[config.mk]
export PLATFORM = asap7
export DESIGN_NAME = pc_fetch_unit
export DESIGN_NICKNAME = d
export VERILOG_FILES = /design/src/rtl/fetch_pkg.sv /design/src/rtl/pc_target_calc.sv /design/src/rtl/pc_fetch_unit.sv
export SDC_FILE = /design/constraint.sdc
export NUM_CORES = 1
export LEC_CHECK = 0
export BUFFER_PORTS_ARGS = -buffer_cell BUFx2_ASAP7_75t_R
export CAP_MARGIN = 20
export CORE_AREA = 0.8 0.8 17.9 18.1
export CORNER = TC
export DETAILED_ROUTE_END_ITERATION = 12
export DIE_AREA = 0 0 18.7 18.9
export SETUP_SLACK_MARGIN = 5.0
export SLEW_MARGIN = 20
export SYNTH_ARGS = -nofsm -noshare
export SYNTH_HDL_FRONTEND = slang
export SYNTH_SLANG_ARGS = --single-unit
[constraint.sdc]
# times in ps, capacitances in fF
create_clock -name clk -period 410 [get_ports clk]
set_input_delay 82 -clock clk [delete_from_list [all_inputs] [get_ports clk]]
set_output_delay 82 -clock clk [all_outputs]
set_load 2 [all_outputs]
[src/rtl/fetch_pkg.sv]
// Shared types and constants for the instruction fetch front end.
package fetch_pkg;

  typedef enum logic [1:0] {
    S_REQ  = 2'd0,
    S_WAIT = 2'd1,
    S_HOLD = 2'd2
  } fetch_state_e;

  localparam int unsigned PC_INC           = 4;
  localparam logic [31:0] DEFAULT_RESET_PC = 32'h0000_0000;

endpackage

[src/rtl/pc_target_calc.sv]
// Branch resolution: computes the taken flag, the word-aligned target and
// whether the raw target sum was misaligned.
module pc_target_calc #(
  parameter int XLEN = 32
) (
  input  logic            i_branch,
  input  logic            i_zero,
  input  logic [XLEN-1:0] i_ex_pc,
  input  logic [XLEN-1:0] i_imm_shifted,
  output logic            o_take,
  output logic [XLEN-1:0] o_target,
  output logic            o_misalign
);

  logic [XLEN-1:0] w_sum;

  assign w_sum      = i_ex_pc + i_imm_shifted;
  assign o_take     = i_branch & i_zero;
  assign o_target   = {w_sum[XLEN-1:2], 2'b00};
  assign o_misalign = o_take & (|w_sum[1:0]);

endmodule

[src/rtl/pc_fetch_unit.sv]
// Registered, stall-aware fetch engine: one outstanding imem request at a
// time, instruction held for decode until accepted, branch redirect kills wrong-path work.
module pc_fetch_unit
  import fetch_pkg::*;
#(
  parameter int              XLEN     = 32,
  parameter logic [XLEN-1:0] RESET_PC = XLEN'(DEFAULT_RESET_PC)
) (
  input  logic            clk,
  input  logic            reset,
  input  logic            stall,
  input  logic            branch,
  input  logic            zero,
  input  logic [XLEN-1:0] ex_pc,
  input  logic [XLEN-1:0] imm_shifted,
  output logic            imem_req_valid,
  input  logic            imem_req_ready,
  output logic [XLEN-1:0] imem_addr,
  input  logic            imem_rsp_valid,
  input  logic [XLEN-1:0] imem_rsp_data,
  output logic            if_valid,
  input  logic            if_ready,
  output logic [XLEN-1:0] if_instr,
  output logic [XLEN-1:0] if_pc,
  output logic            misalign_err
);

  fetch_state_e    r_state;
  logic [XLEN-1:0] r_pc;
  logic [XLEN-1:0] r_pc_inflight;
  logic            r_kill;
  logic            r_if_valid;
  logic [XLEN-1:0] r_if_instr;
  logic [XLEN-1:0] r_if_pc;
  logic            r_misalign_err;

  logic            w_take;
  logic [XLEN-1:0] w_target;
  logic            w_misalign;

  pc_target_calc #(.XLEN(XLEN)) u_target (
    .i_branch      (branch),
    .i_zero        (zero),
    .i_ex_pc       (ex_pc),
    .i_imm_shifted (imm_shifted),
    .o_take        (w_take),
    .o_target      (w_target),
    .o_misalign    (w_misalign)
  );

  // A redirect cycle never issues a request, so the old pc is never fetched.
  assign imem_req_valid = (r_state == S_REQ) & ~stall & ~reset & ~w_take;
  assign imem_addr      = r_pc;
  assign if_valid       = r_if_valid;
  assign if_instr       = r_if_instr;
  assign if_pc          = r_if_pc;
  assign misalign_err   = r_misalign_err;

  always_ff @(posedge clk) begin
    if (reset) begin
      r_state        <= S_REQ;
      r_pc           <= RESET_PC;
      r_pc_inflight  <= '0;
      r_kill         <= 1'b0;
      r_if_valid     <= 1'b0;
      r_if_instr     <= '0;
      r_if_pc        <= '0;
      r_misalign_err <= 1'b0;
    end else begin
      r_misalign_err <= w_misalign;
      // NOTE: the redirect branch comes first so it outranks stall, response and if_ready.
      if (w_take) begin
        r_pc <= w_target;
        case (r_state)
          S_WAIT: begin
            if (imem_rsp_valid) begin
              r_kill  <= 1'b0;
              r_state <= S_REQ;
            end else begin
              r_kill  <= 1'b1;
            end
          end
          S_HOLD: begin
            r_if_valid <= 1'b0;
            r_state    <= S_REQ;
          end
          default: r_state <= S_REQ;
        endcase
      end else begin
        case (r_state)
          S_REQ: begin
            if (imem_req_valid && imem_req_ready) begin
              r_pc_inflight <= r_pc;
              r_state       <= S_WAIT;
            end
          end
          S_WAIT: begin
            if (imem_rsp_valid) begin
              if (r_kill) begin
                r_kill  <= 1'b0;
                r_state <= S_REQ;
              end else begin
                r_if_instr <= imem_rsp_data;
                r_if_pc    <= r_pc_inflight;
                r_if_valid <= 1'b1;
                r_pc       <= r_pc + XLEN'(PC_INC);
                r_state    <= S_HOLD;
              end
            end
          end
          S_HOLD: begin
            if (if_ready) begin
              r_if_valid <= 1'b0;
              r_state    <= S_REQ;
            end
          end
          default: r_state <= S_REQ;
        endcase
      end
    end
  end

`ifndef SYNTHESIS
  a_rsp_only_in_wait: assert property (
    @(posedge clk) disable iff (reset) imem_rsp_valid |-> (r_state == S_WAIT)
  );
`endif

endmodule

Yosys cells after proc, flatten, opt, wreduce, memory -nomap -nowiden

Index checks and enable logic that the tools add are counted.

Bits in registers: 133
Bits of input ports: 104
Output and inout bits: 99
Logic and storage cells: 66

Add/sub/neg operators: 2
Equal/unequal tests: 9
Mux-type cells: 23
Bitwise operators: 9
Reductions and logical operators: 14

Operators by type and width:

| kind                                                | number |
|---|---|
| 2-to-1 mux 32 bit                                   | 4 |
| adder 32 x 3 -> 32 bit, second input constant       | 1 |
| adder 32 bit                                        | 1 |
| 2-to-1 mux 2 bit                                    | 7 |
| AND reduction 3 bit                                 | 4 |
| 2-to-1 mux 1 bit                                    | 10 |
| != test 3 x 2 -> 1 bit, second input constant       | 3 |
| case mux 2 bit (3 select lines)                     | 1 |
| nonzero test 2 bit                                  | 3 |
| AND 1 bit                                           | 5 |
| AND reduction 5 bit                                 | 1 |
| != test 2 bit, second input constant                | 2 |
| inverter 1 bit                                      | 4 |
| AND reduction 4 bit                                 | 1 |
| OR reduction 2 bit                                  | 2 |
| != test 3 x 1 -> 1 bit, second input constant       | 1 |
| equality test 2 x 1 -> 1 bit, second input constant | 1 |
| equality test 2 bit, second input constant          | 1 |
| zero test 2 bit                                     | 1 |
| != test 2 x 1 -> 1 bit, second input constant       | 1 |
| case mux 1 bit (2 select lines)                     | 1 |
| AND reduction 2 bit                                 | 1 |
| logical AND 1 bit                                   | 1 |

Depth between registers and ports, before layout

Gate-level depths: netlist (run 1).

Depth after elaboration: 8
Gate-level depth with buffers: 9
Depth with buffers taken out: 8

By module

From an unflattened synthesis (run 1), not the netlist that was laid out.

Cell total of the unflattened synthesis: 971
Area, all modules: 121.306 µm²

Modules (own cells, without submodules):

| module         | instances | cells each | area an instance (µm²) | seq. area each (µm²) |
|---|---|---|---|---|
| pc_fetch_unit  | 1         | 680        | 87.626                 | 38.783 |
| pc_target_calc | 1         | 291        | 33.680                 | 0.000 |

Least setup slack after synthesis (run 1)

No wires, ideal clock.

Path kind: reg2reg
Start point: register r_pc[2], in the netlist imem_addr[2]
End point: register r_pc[26], in the netlist imem_addr[26]
Library setup time: 18.2 ps
Data arrival time: 376.1 ps
Data required time: 391.8 ps
Path slack: 15.8 ps
Stages on the path, launching flop included: 9
Path buffers: 0
Clock period less this slack: 394.2 ps
Cell sequence: DFFHQNx1 > OR4x1 > OR5x1 > OR3x2 > OR5x1 > OR2x2 > OR5x1 > XNOR2x1 > AO22x2

Word-level cells in the longest chain between the ends: 5

Ends and longest elaborated chain:

| item                   | line                 | text |
|---|---|---|
| start, declared        | pc_fetch_unit.sv:29  | `logic [XLEN-1:0] r_pc;` |
| start signal, assigned | pc_fetch_unit.sv:73  | `r_pc <= w_target;` |
| start signal, assigned | pc_fetch_unit.sv:106 | `r_pc <= r_pc + XLEN'(PC_INC);` |
| adder 32 x 3 -> 32 bit | pc_fetch_unit.sv:106 |  |
| 2-to-1 mux 32 bit      | pc_fetch_unit.sv:99  | `if (r_kill) begin` |
| 2-to-1 mux 32 bit      | pc_fetch_unit.sv:98  | `if (imem_rsp_valid) begin` |
| 2-to-1 mux 32 bit      | pc_fetch_unit.sv:90  | `case (r_state)` |
| 2-to-1 mux 32 bit      | pc_fetch_unit.sv:72  | `if (w_take) begin` |

No other way between the ends. The select of a mux whose other input is x is not followed.
A chain may end at the register's enable or synchronous reset.

Final worst setup path (run 1)

Start point: register r_pc[11], in the netlist imem_addr[11]
End point: register r_pc[26], in the netlist imem_addr[26]

The elaborated chain is that of the path after synthesis.

==> flow_summary.yaml, run 1 <==
yosys:
  synthSimpleGateAreaFrac: 0.210
  synth_area_leader_cell: "DFFHQNx1"
  synth_warnings: 1
  synth_compound_area_frac: 0.227
  seq_area_frac_synth: 0.324
  synth_fa_ha_area_frac: 0.0447
  synth.area.top_cells: "DFFHQNx1 32%, OA211x2 11%, XNOR2x2 6.6%"
  yosys.area_share.xor_xnor: 0.122
  synth.avg_cell_area_um2: 0.128
  netlist_instances: 893
  yosys_register_bits: 127
  synth_comb_area_leader: "compound AO/OA/AOI/OAI gates"
  synth.distinct_cells: 36
  syn-cell-area_um2: 114
  yosysTopAreaCellShare: 0.324
outcome:
  outcome: "completed"
global_routing:
  globalRouteOverflowTotal: 0
  grt_first_pass_wirelength_um: 3830
  grt_max_degree: 109
  grt_pass1_vias: 7847
  grt.total_usage: 0.0836
layout:
  antenna_cells: 0
  fin_nets: 1181
  synthToLayoutAreaGrowth_pct: 19.6
  instances_no_fill: 1218
  fin_area_um2: 137
  drive_above_1_share: 0.534
sta:
  skew_ps: 5.23
  max_freq_ghz: 2.53
  min_period_ps: 396
  rsz0062_at_grt: "false"
  period_share: 0.965
  max_slew_margin: 0.275
  whs_ps: 25.8
  worstMarginPinSlew_ps: 232
  setup_viol: 0
  slew_violations: 0
  final-hold-violation-count: 0
  tns_ps: 0
worst_setup_path:
  critical-path-max-stage-delay_ps: 60
  crit_path_top_delay_cell: "DFFHQNx1"
  startpoint_type: "register"
  cp_cell_sequence: "OR4x1, OR5x1, OR3x2, OR5x1, OR2x2, OR5x1, XNOR2x1, AO22x2"
  worstPathArrival_ps: 472
  crit_type: "register to register"
  crit_cells: 8
  cp-end-kind: "register"
  crit_path_max_fanout: 5
  cp_data_required_time_ps: 486
  cp_num_buf_inv: 0
  cpMostUsedCell: "OR5x1"
  cp_top_family: "simple AND/OR/NAND/NOR gates"
  r2r_cells: 8
clocking:
  clkTransAtPathRegs_ps: 15
  cts_hold_buffers: 0
  clock_latency_ps: 84
  clkSinkCount: 127
  cts_tree: "done"
  cts_resized: 0
  cts_buffers: 17
  ctsHtreeMaxLevel: 4
  cts_root_buf: "BUFx4"
  cts_buffer_depth: 2
  cts_setup_buffers: 0
floorplan:
  die_h_um: 18.9
  coreArea_um2: 295
  die_w_um: 18.7
  io_pins: 203
  rows: 64
  die_area_um2: 353
  initial_core_util: 0.388
placed_design:
  dpl_cell_area_um2: 131
  dp_cells: 1186
  port_buffers: 198
  place_congestion: 0.529
  hpwl_um: 1880
detailed_routing:
  drt.antenna.violating_nets: 0
  firstDrtPassIters: 4
  avgRoutedWirePerCell_um: 2.01
  viasPerCell: 6.98
  first_iter_violations: 276
  vias: 8500
  drcViolationCount: 0
  wl_um: 2440
pwr:
  p_leak_uw: 0.127
  power_uw: 1090
  ir_worst_vdd_v: 0.00306
  power_density_nw_per_um2: 7960
hold_path:
  min_path_type: "input port to register"
  hold_path_depth: 3
job:
  drv_cap: 0
power by group:
group	total (uW)	leakage, uW	switching, uW	internal [uW]
Clock	449	0.00906	161	288
Sequential	403	0.0281	12.0	391
Combinational	237	0.0902	110	127
Total	1090	0.127	283	806
synth_stat cells:
master / instances
DFFHQNx1: 127
OA211x2: 106
INVx1: 101
NAND2x1: 73
AND2x2: 62
BUFx2: 53
OR3x1: 52
AO21x1: 47
XNOR2x2: 47
MAJx2: 39
XOR2x2: 39
AND3x1: 19
AOI21x1: 17
OR2x2: 15
AO221x1: 14
AND4x1: 11
NOR2x1: 11
OA21x2: 11
OR4x1: 8
OR5x1: 6
AO211x2: 5
OAI21x1: 4
AO22x1: 3
AO31x2: 3
AO32x1: 3
AOI211x1: 3
NAND3x1: 3
OA31x2: 2
OR4x2: 2
AND5x1: 1
AO22x2: 1
NOR3x1: 1
OA33x2: 1
OR3x2: 1
TIELOx1: 1
XNOR2x1: 1
worst reg2reg max path: stages (launching register included):
cell and delay, ps:
DFFHQNx1 60, OR4x1 46, OR5x1 54, OR3x2 44, OR5x1 54, OR2x2 30, OR5x1 52, XNOR2x1 24
AO22x2 26
area by class of cell:
| type | count | area (um^2) |
|---|---|---|
| clock buffer | 24 | 5.42 |
| tap | 128 | 3.73 |
| sequential | 127 | 37.0 |
| tie | 4 | 0.175 |
| multi-input combinational | 611 | 69.1 |
| timing repair buffer | 215 | 16.3 |
| clock inverter | 8 | 0.700 |
| fill | 1600 | 158 |
| inverter | 101 | 4.43 |
flip-flops by register name (all words and copies together) (netlist names):
| name | cells |
|---|---|
| r_kill | 1 |
| r_pc_inflight | 30 |
| if_pc | 30 |
| misalign_err | 1 |
| if_valid | 1 |
| r_state | 2 |
| if_instr | 32 |
| imem_addr | 30 |
path summary, 6_finish.rpt:
check / startpoint / endpoint / slack (ps)
max reg2reg: imem_addr[11] / imem_addr[26] / 14
max: imem_addr[11] / imem_addr[26] / 14
min: if_ready / r_state[1] / 26
min reg2reg: r_kill / r_kill / 71
placed cells by master (no fill, tap or decap), types with 2 or more instances in the layout:
cell type / instances
DFFHQNx1: 127
AO221x1: 14
XOR2x2: 39
TIELOx1: 4
INVx3: 5
AND3x1: 19
OAI21x1: 4
OA21x2: 11
AO21x1: 47
BUFx4f: 2
BUFx6f: 2
OR4x2: 2
NOR2x1: 11
INVx1: 100
AOI21x1: 17
OA211x2: 106
AO211x2: 5
AO22x1: 3
BUFx10: 18
BUFx2: 199
OR5x1: 6
NAND3x1: 3
INVx6: 2
AOI211x1: 3
XNOR2x2: 47
AND2x2: 62
BUFx24: 4
BUFx3: 13
AO31x2: 3
AO32x1: 3
MAJx2: 39
OR4x1: 8
OR3x1: 52
NAND2x1: 73
OA31x2: 2
AND4x1: 11
OR2x2: 15
routing by layer:
metal	global-route usage	wire, um	up-vias
M3	0.155	1100	400
M7	0	0	-
M5	0.0294	107	0
M2	0.203	1070	4509
M4	0.0233	163	136
M6	0	0	0
M1	-	-	3455
cell families (layout without fill, tap and decap cells):
logic type                 after synthesis  count (layout)
other                                    1               4
buffers and inverters                  154             348
xor gates and xnor gates                87              87
AOI/OAI and AO/OA                      220             220
and+or+nand+nor                        265             265
adders and majority gates               39              39
DFF                                    127             127
through the flow:
step           utilization  setup WS [ps]
2_1_floorplan            -           15.8
3_3_place_gp         0.443           25.5
3_5_place_dp         0.443           19.3
4_1_cts              0.464           15.5
5_1_grt              0.464           6.34
6_report             0.464           14.2
Power figures use the tool's default switching activity.
==> run 2, diff against run 1 <==
==> constraint.sdc (replaced) <==
# times in ps, capacitances in fF
create_clock -name clk -period 410 [get_ports clk]
set_input_delay 123 -clock clk [delete_from_list [all_inputs] [get_ports clk]]
set_output_delay 123 -clock clk [all_outputs]
set_load 2 [all_outputs]
==> flow_summary.yaml, run 2 (synthesis results as in run 1) <==
clocking:
  cts_setup_buffers: 0
  cts_tree: "done"
  clock_latency_ps: 85
  cts_resized: 0
  cts_hold_buffers: 0
  clkSinkCount: 127
  cts_buffers: 17
  ctsHtreeMaxLevel: 4
  clkTransAtPathRegs_ps: 14
  cts_root_buf: "BUFx4"
  cts_buffer_depth: 2
sta:
  tns_ps: 0
  skew_ps: 5.85
  final-hold-violation-count: 0
  setup_viol: 0
  min_period_ps: 398
  whs_ps: 67.0
  period_share: 0.970
  fin_ws_ps: 12.2
  max_slew_margin: 0.607
  worstMarginPinSlew_ps: 126
  slew_violations: 0
  rsz0062_at_grt: "false"
  max_freq_ghz: 2.51
pwr:
  ir_worst_vdd_v: 0.00230
  combPwrFrac: 0.239
  power_uw: 1060
  swShare: 0.261
  p_leak_uw: 0.133
  power_density_nw_per_um2: 7510
  pwr-share-clk: 0.381
  pwr-share-seq: 0.380
  intPower_uw: 781
  power.switching_uw: 276
worst_setup_path:
  critical-path-max-stage-delay_ps: 60
  cp_top_family: "simple AND/OR/NAND/NOR gates"
  cp_data_required_time_ps: 487
  cp_num_buf_inv: 0
  cp-end-kind: "register"
  cpMostUsedCell: "OR5x1"
  crit_type: "register to register"
  crit_path_max_fanout: 5
  startpoint_type: "register"
  cp_cell_sequence: "OR4x1, OR5x1, OR3x2, OR5x1, OR2x2, OR5x1, XNOR2x1, AO22x2"
  crit_path_top_delay_cell: "OR5x1"
  worstPathArrival_ps: 475
layout:
  instances_no_fill: 1269
  antenna_cells: 0
  most-common-layout-cells: "202 x BUFx2, 127 x DFFHQNx1, 106 x OA211x2"
  layout_commonest_cell: "BUFx2"
  fin_nets: 1232
  drive_above_1_share: 0.555
  fillers: 1593
  synthToLayoutAreaGrowth_pct: 23.1
  largest_register_ffs: 32
global_routing:
  grt_max_degree: 109
  grt_first_pass_wirelength_um: 3880
  grt.total_usage: 0.0848
  globalRouteOverflowTotal: 0
  grt_pass1_vias: 7947
detailed_routing:
  vias: 8607
  firstDrtPassIters: 4
  avgRoutedWirePerCell_um: 1.94
  wl_um: 2460
  first_iter_violations: 213
  drt.antenna.violating_nets: 0
  viasPerCell: 6.78
  drcViolationCount: 0
placed_design:
  hpwl_um: 1910
  dp_cells: 1235
  port_buffers: 198
  dp_slack_ps: -6.91
  place_congestion: 0.539
floorplan:
  die_h_um: 18.9
  io_pins: 203
  coreArea_um2: 295
  rows: 64
  initial_core_util: 0.388
  die_w_um: 18.7
  die_area_um2: 353
outcome:
  outcome: "completed"
job:
  drv_cap: 0
hold_path:
  min_path_type: "input port to register"
run 2: cell count changes in the layout (fill, tap and decap cells not counted):
cell    change
INVx6       -2
BUFx10      +4
BUFx24      -3
INVx3       -1
BUFx4f      -2
INVx5       +1
BUFx6f      +5
BUFx3      +46
BUFx2       +3
run 2: area by class of cell:
class                           count  area (um^2)  share of cell area
Tap cell                          128         3.73              0.0265
Sequential cell                   127         37.0               0.263
Inverter                          101         4.43              0.0315
Clock inverter                      6        0.496             0.00352
Timing Repair Buffer              266         21.0               0.149
Multi-Input combinational cell    611         69.1               0.490
Clock buffer                       26         4.91              0.0349
Tie cell                            4        0.175             0.00124
run 2: power by group through the flow:
stage               logic, uW  registers [uW]  clock network (uW)
global placement          253             413                   0
floorplan                 181             413                   0
detailed placement        254             414                   0
CTS                       254             402                 409
finish                    252             402                 403
global route              266             403                 421
run 2: worst paths after layout:
path	from	end	slack, ps	cells after the start
setup reg to reg	imem_addr[9]	imem_addr[26]	12	8
hold reg to reg	r_state[1]	r_state[1]	72	2
setup / recovery	imem_addr[9]	imem_addr[26]	12	8
hold / removal	if_ready	r_state[1]	67	3
run 2: through the flow:
stage,cell area (um^2),util
2_1_floorplan,115,-
3_3_place_gp,135,0.459
3_5_place_dp,135,0.459
4_1_cts,141,0.477
5_1_grt,141,0.478
6_report,141,0.478
run 2: tightest hold or removal path: cells and delay by family:
family | cells | cell delay [ps]
AO/OA/AOI/OAI | 1 | 9
AND/OR/NAND/NOR | 1 | 17
buffers and inverters | 1 | 14
run 2: layer usage:
metal	part of all wire	wire length (um)	global-route usage	up-vias
M7	0	0	0	-
M6	0	0	0	0
M5	0.048	118	0.0320	0
M4	0.060	149	0.0228	138
M3	0.46	1130	0.158	388
M2	0.43	1060	0.203	4523
M1	-	-	-	3558
==> run 3, diff against run 2 <==
--- a/config.mk
+++ b/config.mk
@@ -7,12 +7,14 @@
 export LEC_CHECK = 0
 export BUFFER_PORTS_ARGS = -buffer_cell BUFx2_ASAP7_75t_R
 export CAP_MARGIN = 20
-export CORE_AREA = 0.8 0.8 17.9 18.1
+export CORE_AREA = 0.8 0.8 18.4 18.6
 export CORNER = TC
 export DETAILED_ROUTE_END_ITERATION = 12
-export DIE_AREA = 0 0 18.7 18.9
+export DIE_AREA = 0 0 19.2 19.4
 export SETUP_SLACK_MARGIN = 5.0
 export SLEW_MARGIN = 20
 export SYNTH_ARGS = -nofsm -noshare
 export SYNTH_HDL_FRONTEND = slang
+export SYNTH_HIERARCHICAL = 1
+export SYNTH_MINIMUM_KEEP_SIZE = 0
 export SYNTH_SLANG_ARGS = --single-unit
==> flow_summary.yaml, run 3 <==
worst_setup_path:
  crit_path_max_fanout: 3
  cp-end-kind: "output port"
  r2r-end: "imem_addr[31]"
  r2r_slack_ps: 79
  cp_cell_sequence: "BUFx2, AND2x2, INVx1, AND3x1, AND2x2, BUFx2"
  crit_path_top_delay_cell: "AND3x1"
  worstPathArrival_ps: 255
  crit_type: "input port to output port"
  regToRegStartpoint: "imem_addr[5]"
  startpoint_type: "input port"
  critical-path-max-stage-delay_ps: 31
  crit_path_end: "imem_req_valid"
  r2r_cells: 5
  cp_data_required_time_ps: 287
  crit_start: "branch"
sta:
  skew_ps: 7.77
  period_share: 0.922
  rsz0062_at_grt: "false"
  slew_violations: 0
  max_freq_ghz: 2.64
  min_period_ps: 378
  worstMarginPinSlew_ps: 146
  whs_ps: 58.3
  setup_viol: 0
  max_slew_margin: 0.544
  final-hold-violation-count: 0
layout:
  fin_nets: 1360
  drive_above_1_share: 0.554
  fillers: 1732
  antenna_cells: 0
  layout_commonest_cell: "BUFx2"
  most-common-layout-cells: "202 x BUFx2, 133 x DFFHQNx1, 116 x INVx1, 116 x OA211x2, 109 x BUFx3"
  synthToLayoutAreaGrowth_pct: 25.5
  post-route-util: 0.494
yosys:
  yosys_register_bits: 133
  synth.distinct_cells: 47
  syn-cell-area_um2: 121
  synth.avg_cell_area_um2: 0.125
  synth.area.top_cells: "DFFHQNx1 32%, OA211x2 11%, NAND2x1 6.2%"
  synth_warnings: 33
  seq_area_frac_synth: 0.320
  yosysTopAreaCellShare: 0.320
  synthArstFlopShare: 0
  synthTopCellsByCount: "133 x DFFHQNx1, 117 x INVx1, 116 x OA211x2"
  netlist_instances: 971
  synth_area_leader_cell: "DFFHQNx1"
  synth-main-ff-cell: "DFFHQNx1"
  post-synth-top-count-cell: "DFFHQNx1"
detailed_routing:
  avgRoutedWirePerCell_um: 1.96
  drcViolationCount: 0
  first_iter_violations: 242
  drt.antenna.violating_nets: 0
  firstDrtPassIters: 5
  wl_um: 2740
  viasPerCell: 6.94
  vias: 9716
pwr:
  power_density_nw_per_um2: 7710
  ir_worst_vdd_v: 0.00236
  p_leak_uw: 0.145
clocking:
  clkSinkCount: 133
  cts_root_buf: "BUFx4"
  cts_buffer_depth: 2
  clock_latency_ps: 87
  cts_setup_buffers: 0
  cts_resized: 0
  clkTransAtPathRegs_ps: 15
  cts_tree: "done"
  ctsHtreeMaxLevel: 4
  cts_buffers: 17
  cts_hold_buffers: 0
outcome:
  outcome: "completed"
hold_path:
  min_path_type: "register to register"
global_routing:
  grt.total_usage: 0.0888
  top_usage_layer: "M2"
  globalRouteOverflowTotal: 0
  grtUsagem2: 0.217
  grt_first_pass_wirelength_um: 4290
  grt_pass1_vias: 8801
  m4_usage: 0.0215
  grt_max_degree: 117
  m3_usage: 0.163
floorplan:
  die_h_um: 19.4
  die_w_um: 19.2
  initial_core_util: 0.394
  die_area_um2: 372
  rows: 65
  coreArea_um2: 308
  io_pins: 203
placed_design:
  hpwl_um: 2150
  port_buffers: 202
  place_congestion: 0.560
job:
  drv_cap: 0
## run 3: cell count changes in the layout (fill, tap and decap cells not counted), moves of 5 or more
| cell | change |
|---|---|
| MAJx2 | -13 |
| DFFHQNx1 | +6 |
| AND3x1 | +8 |
| XNOR2x2 | -23 |
| NAND2x1 | +13 |
| OA21x2 | +14 |
| AO32x1 | +9 |
| INVx1 | +16 |
| OR3x1 | -27 |
| OA211x2 | +10 |
| OAI21x1 | +11 |
| AND4x2 | +5 |
| BUFx3 | +50 |
| OR2x2 | +27 |
## run 3: area by class of cell
class	count	area, um^2	share of cell area
Clock buffer	22	4.45	0.0292
Clock inverter	10	1.41	0.00929
Inverter	118	5.19	0.0341
Multi-Input combinational cell	667	73.3	0.482
Sequential cell	133	38.8	0.255
Tap cell	130	3.79	0.0249
Tie cell	2	0.0875	0.000575
Timing Repair Buffer	317	25.2	0.166
## run 3: how the worst min path moves through the flow
stage / end / from / slack [ps] / depth (start not counted)
floorplan: if_valid / if_valid / 56 / 1
global placement: if_valid / if_valid / 59 / 1
detailed placement: if_valid / if_valid / 58 / 1
CTS: if_valid / if_valid / 59 / 1
global route: if_valid / if_valid / 62 / 1
finish: if_valid / if_valid / 58 / 1
## run 3: metal layers
metal	part of all wire	routed length, um
M7	0	0
M6	0	0
M5	0.051	140
M4	0.074	204
M3	0.45	1230
M2	0.42	1160
## run 3: critical path, delay by kind of cell
| family | cells | cell delay [ps] |
|---|---|---|
| buf+inv | 3 | 52 |
| simple gates | 3 | 79 |
## run 3: kinds of logic (layout without fill, tap and decap cells)
kind of cell,after synthesis,count (layout),synth area share
AOI/OAI and AO/OA,267,267,0.253
xor gates and xnor gates,71,71,0.0950
adders and majority gates,26,26,0.0281
buffers and inverters,170,467,0.0756
DFF,133,133,0.320
other,1,2,0.000361
and+or+nand+nor,303,303,0.228
## run 3: power by group
part	total [uW]	switching (uW)	internal (uW)	leakage, uW
sequential	444	19.1	424	0.0295
combinational	321	145	176	0.108
clock	410	171	238	0.00785
## run 3: metrics by stage
stage               cell area (um^2)  std cells  total power [uW]  TNS (ps)  worst slack (ps)
floorplan                        121        972               673     -2.77             -1.75
global placement                 146       1367               777      -220             -29.0
detailed placement               146       1367               779      -243             -31.5
CTS                              152       1399              1180         0              28.5
global route                     152       1399              1210         0              20.7
finish                           152       1399              1170         0              31.9
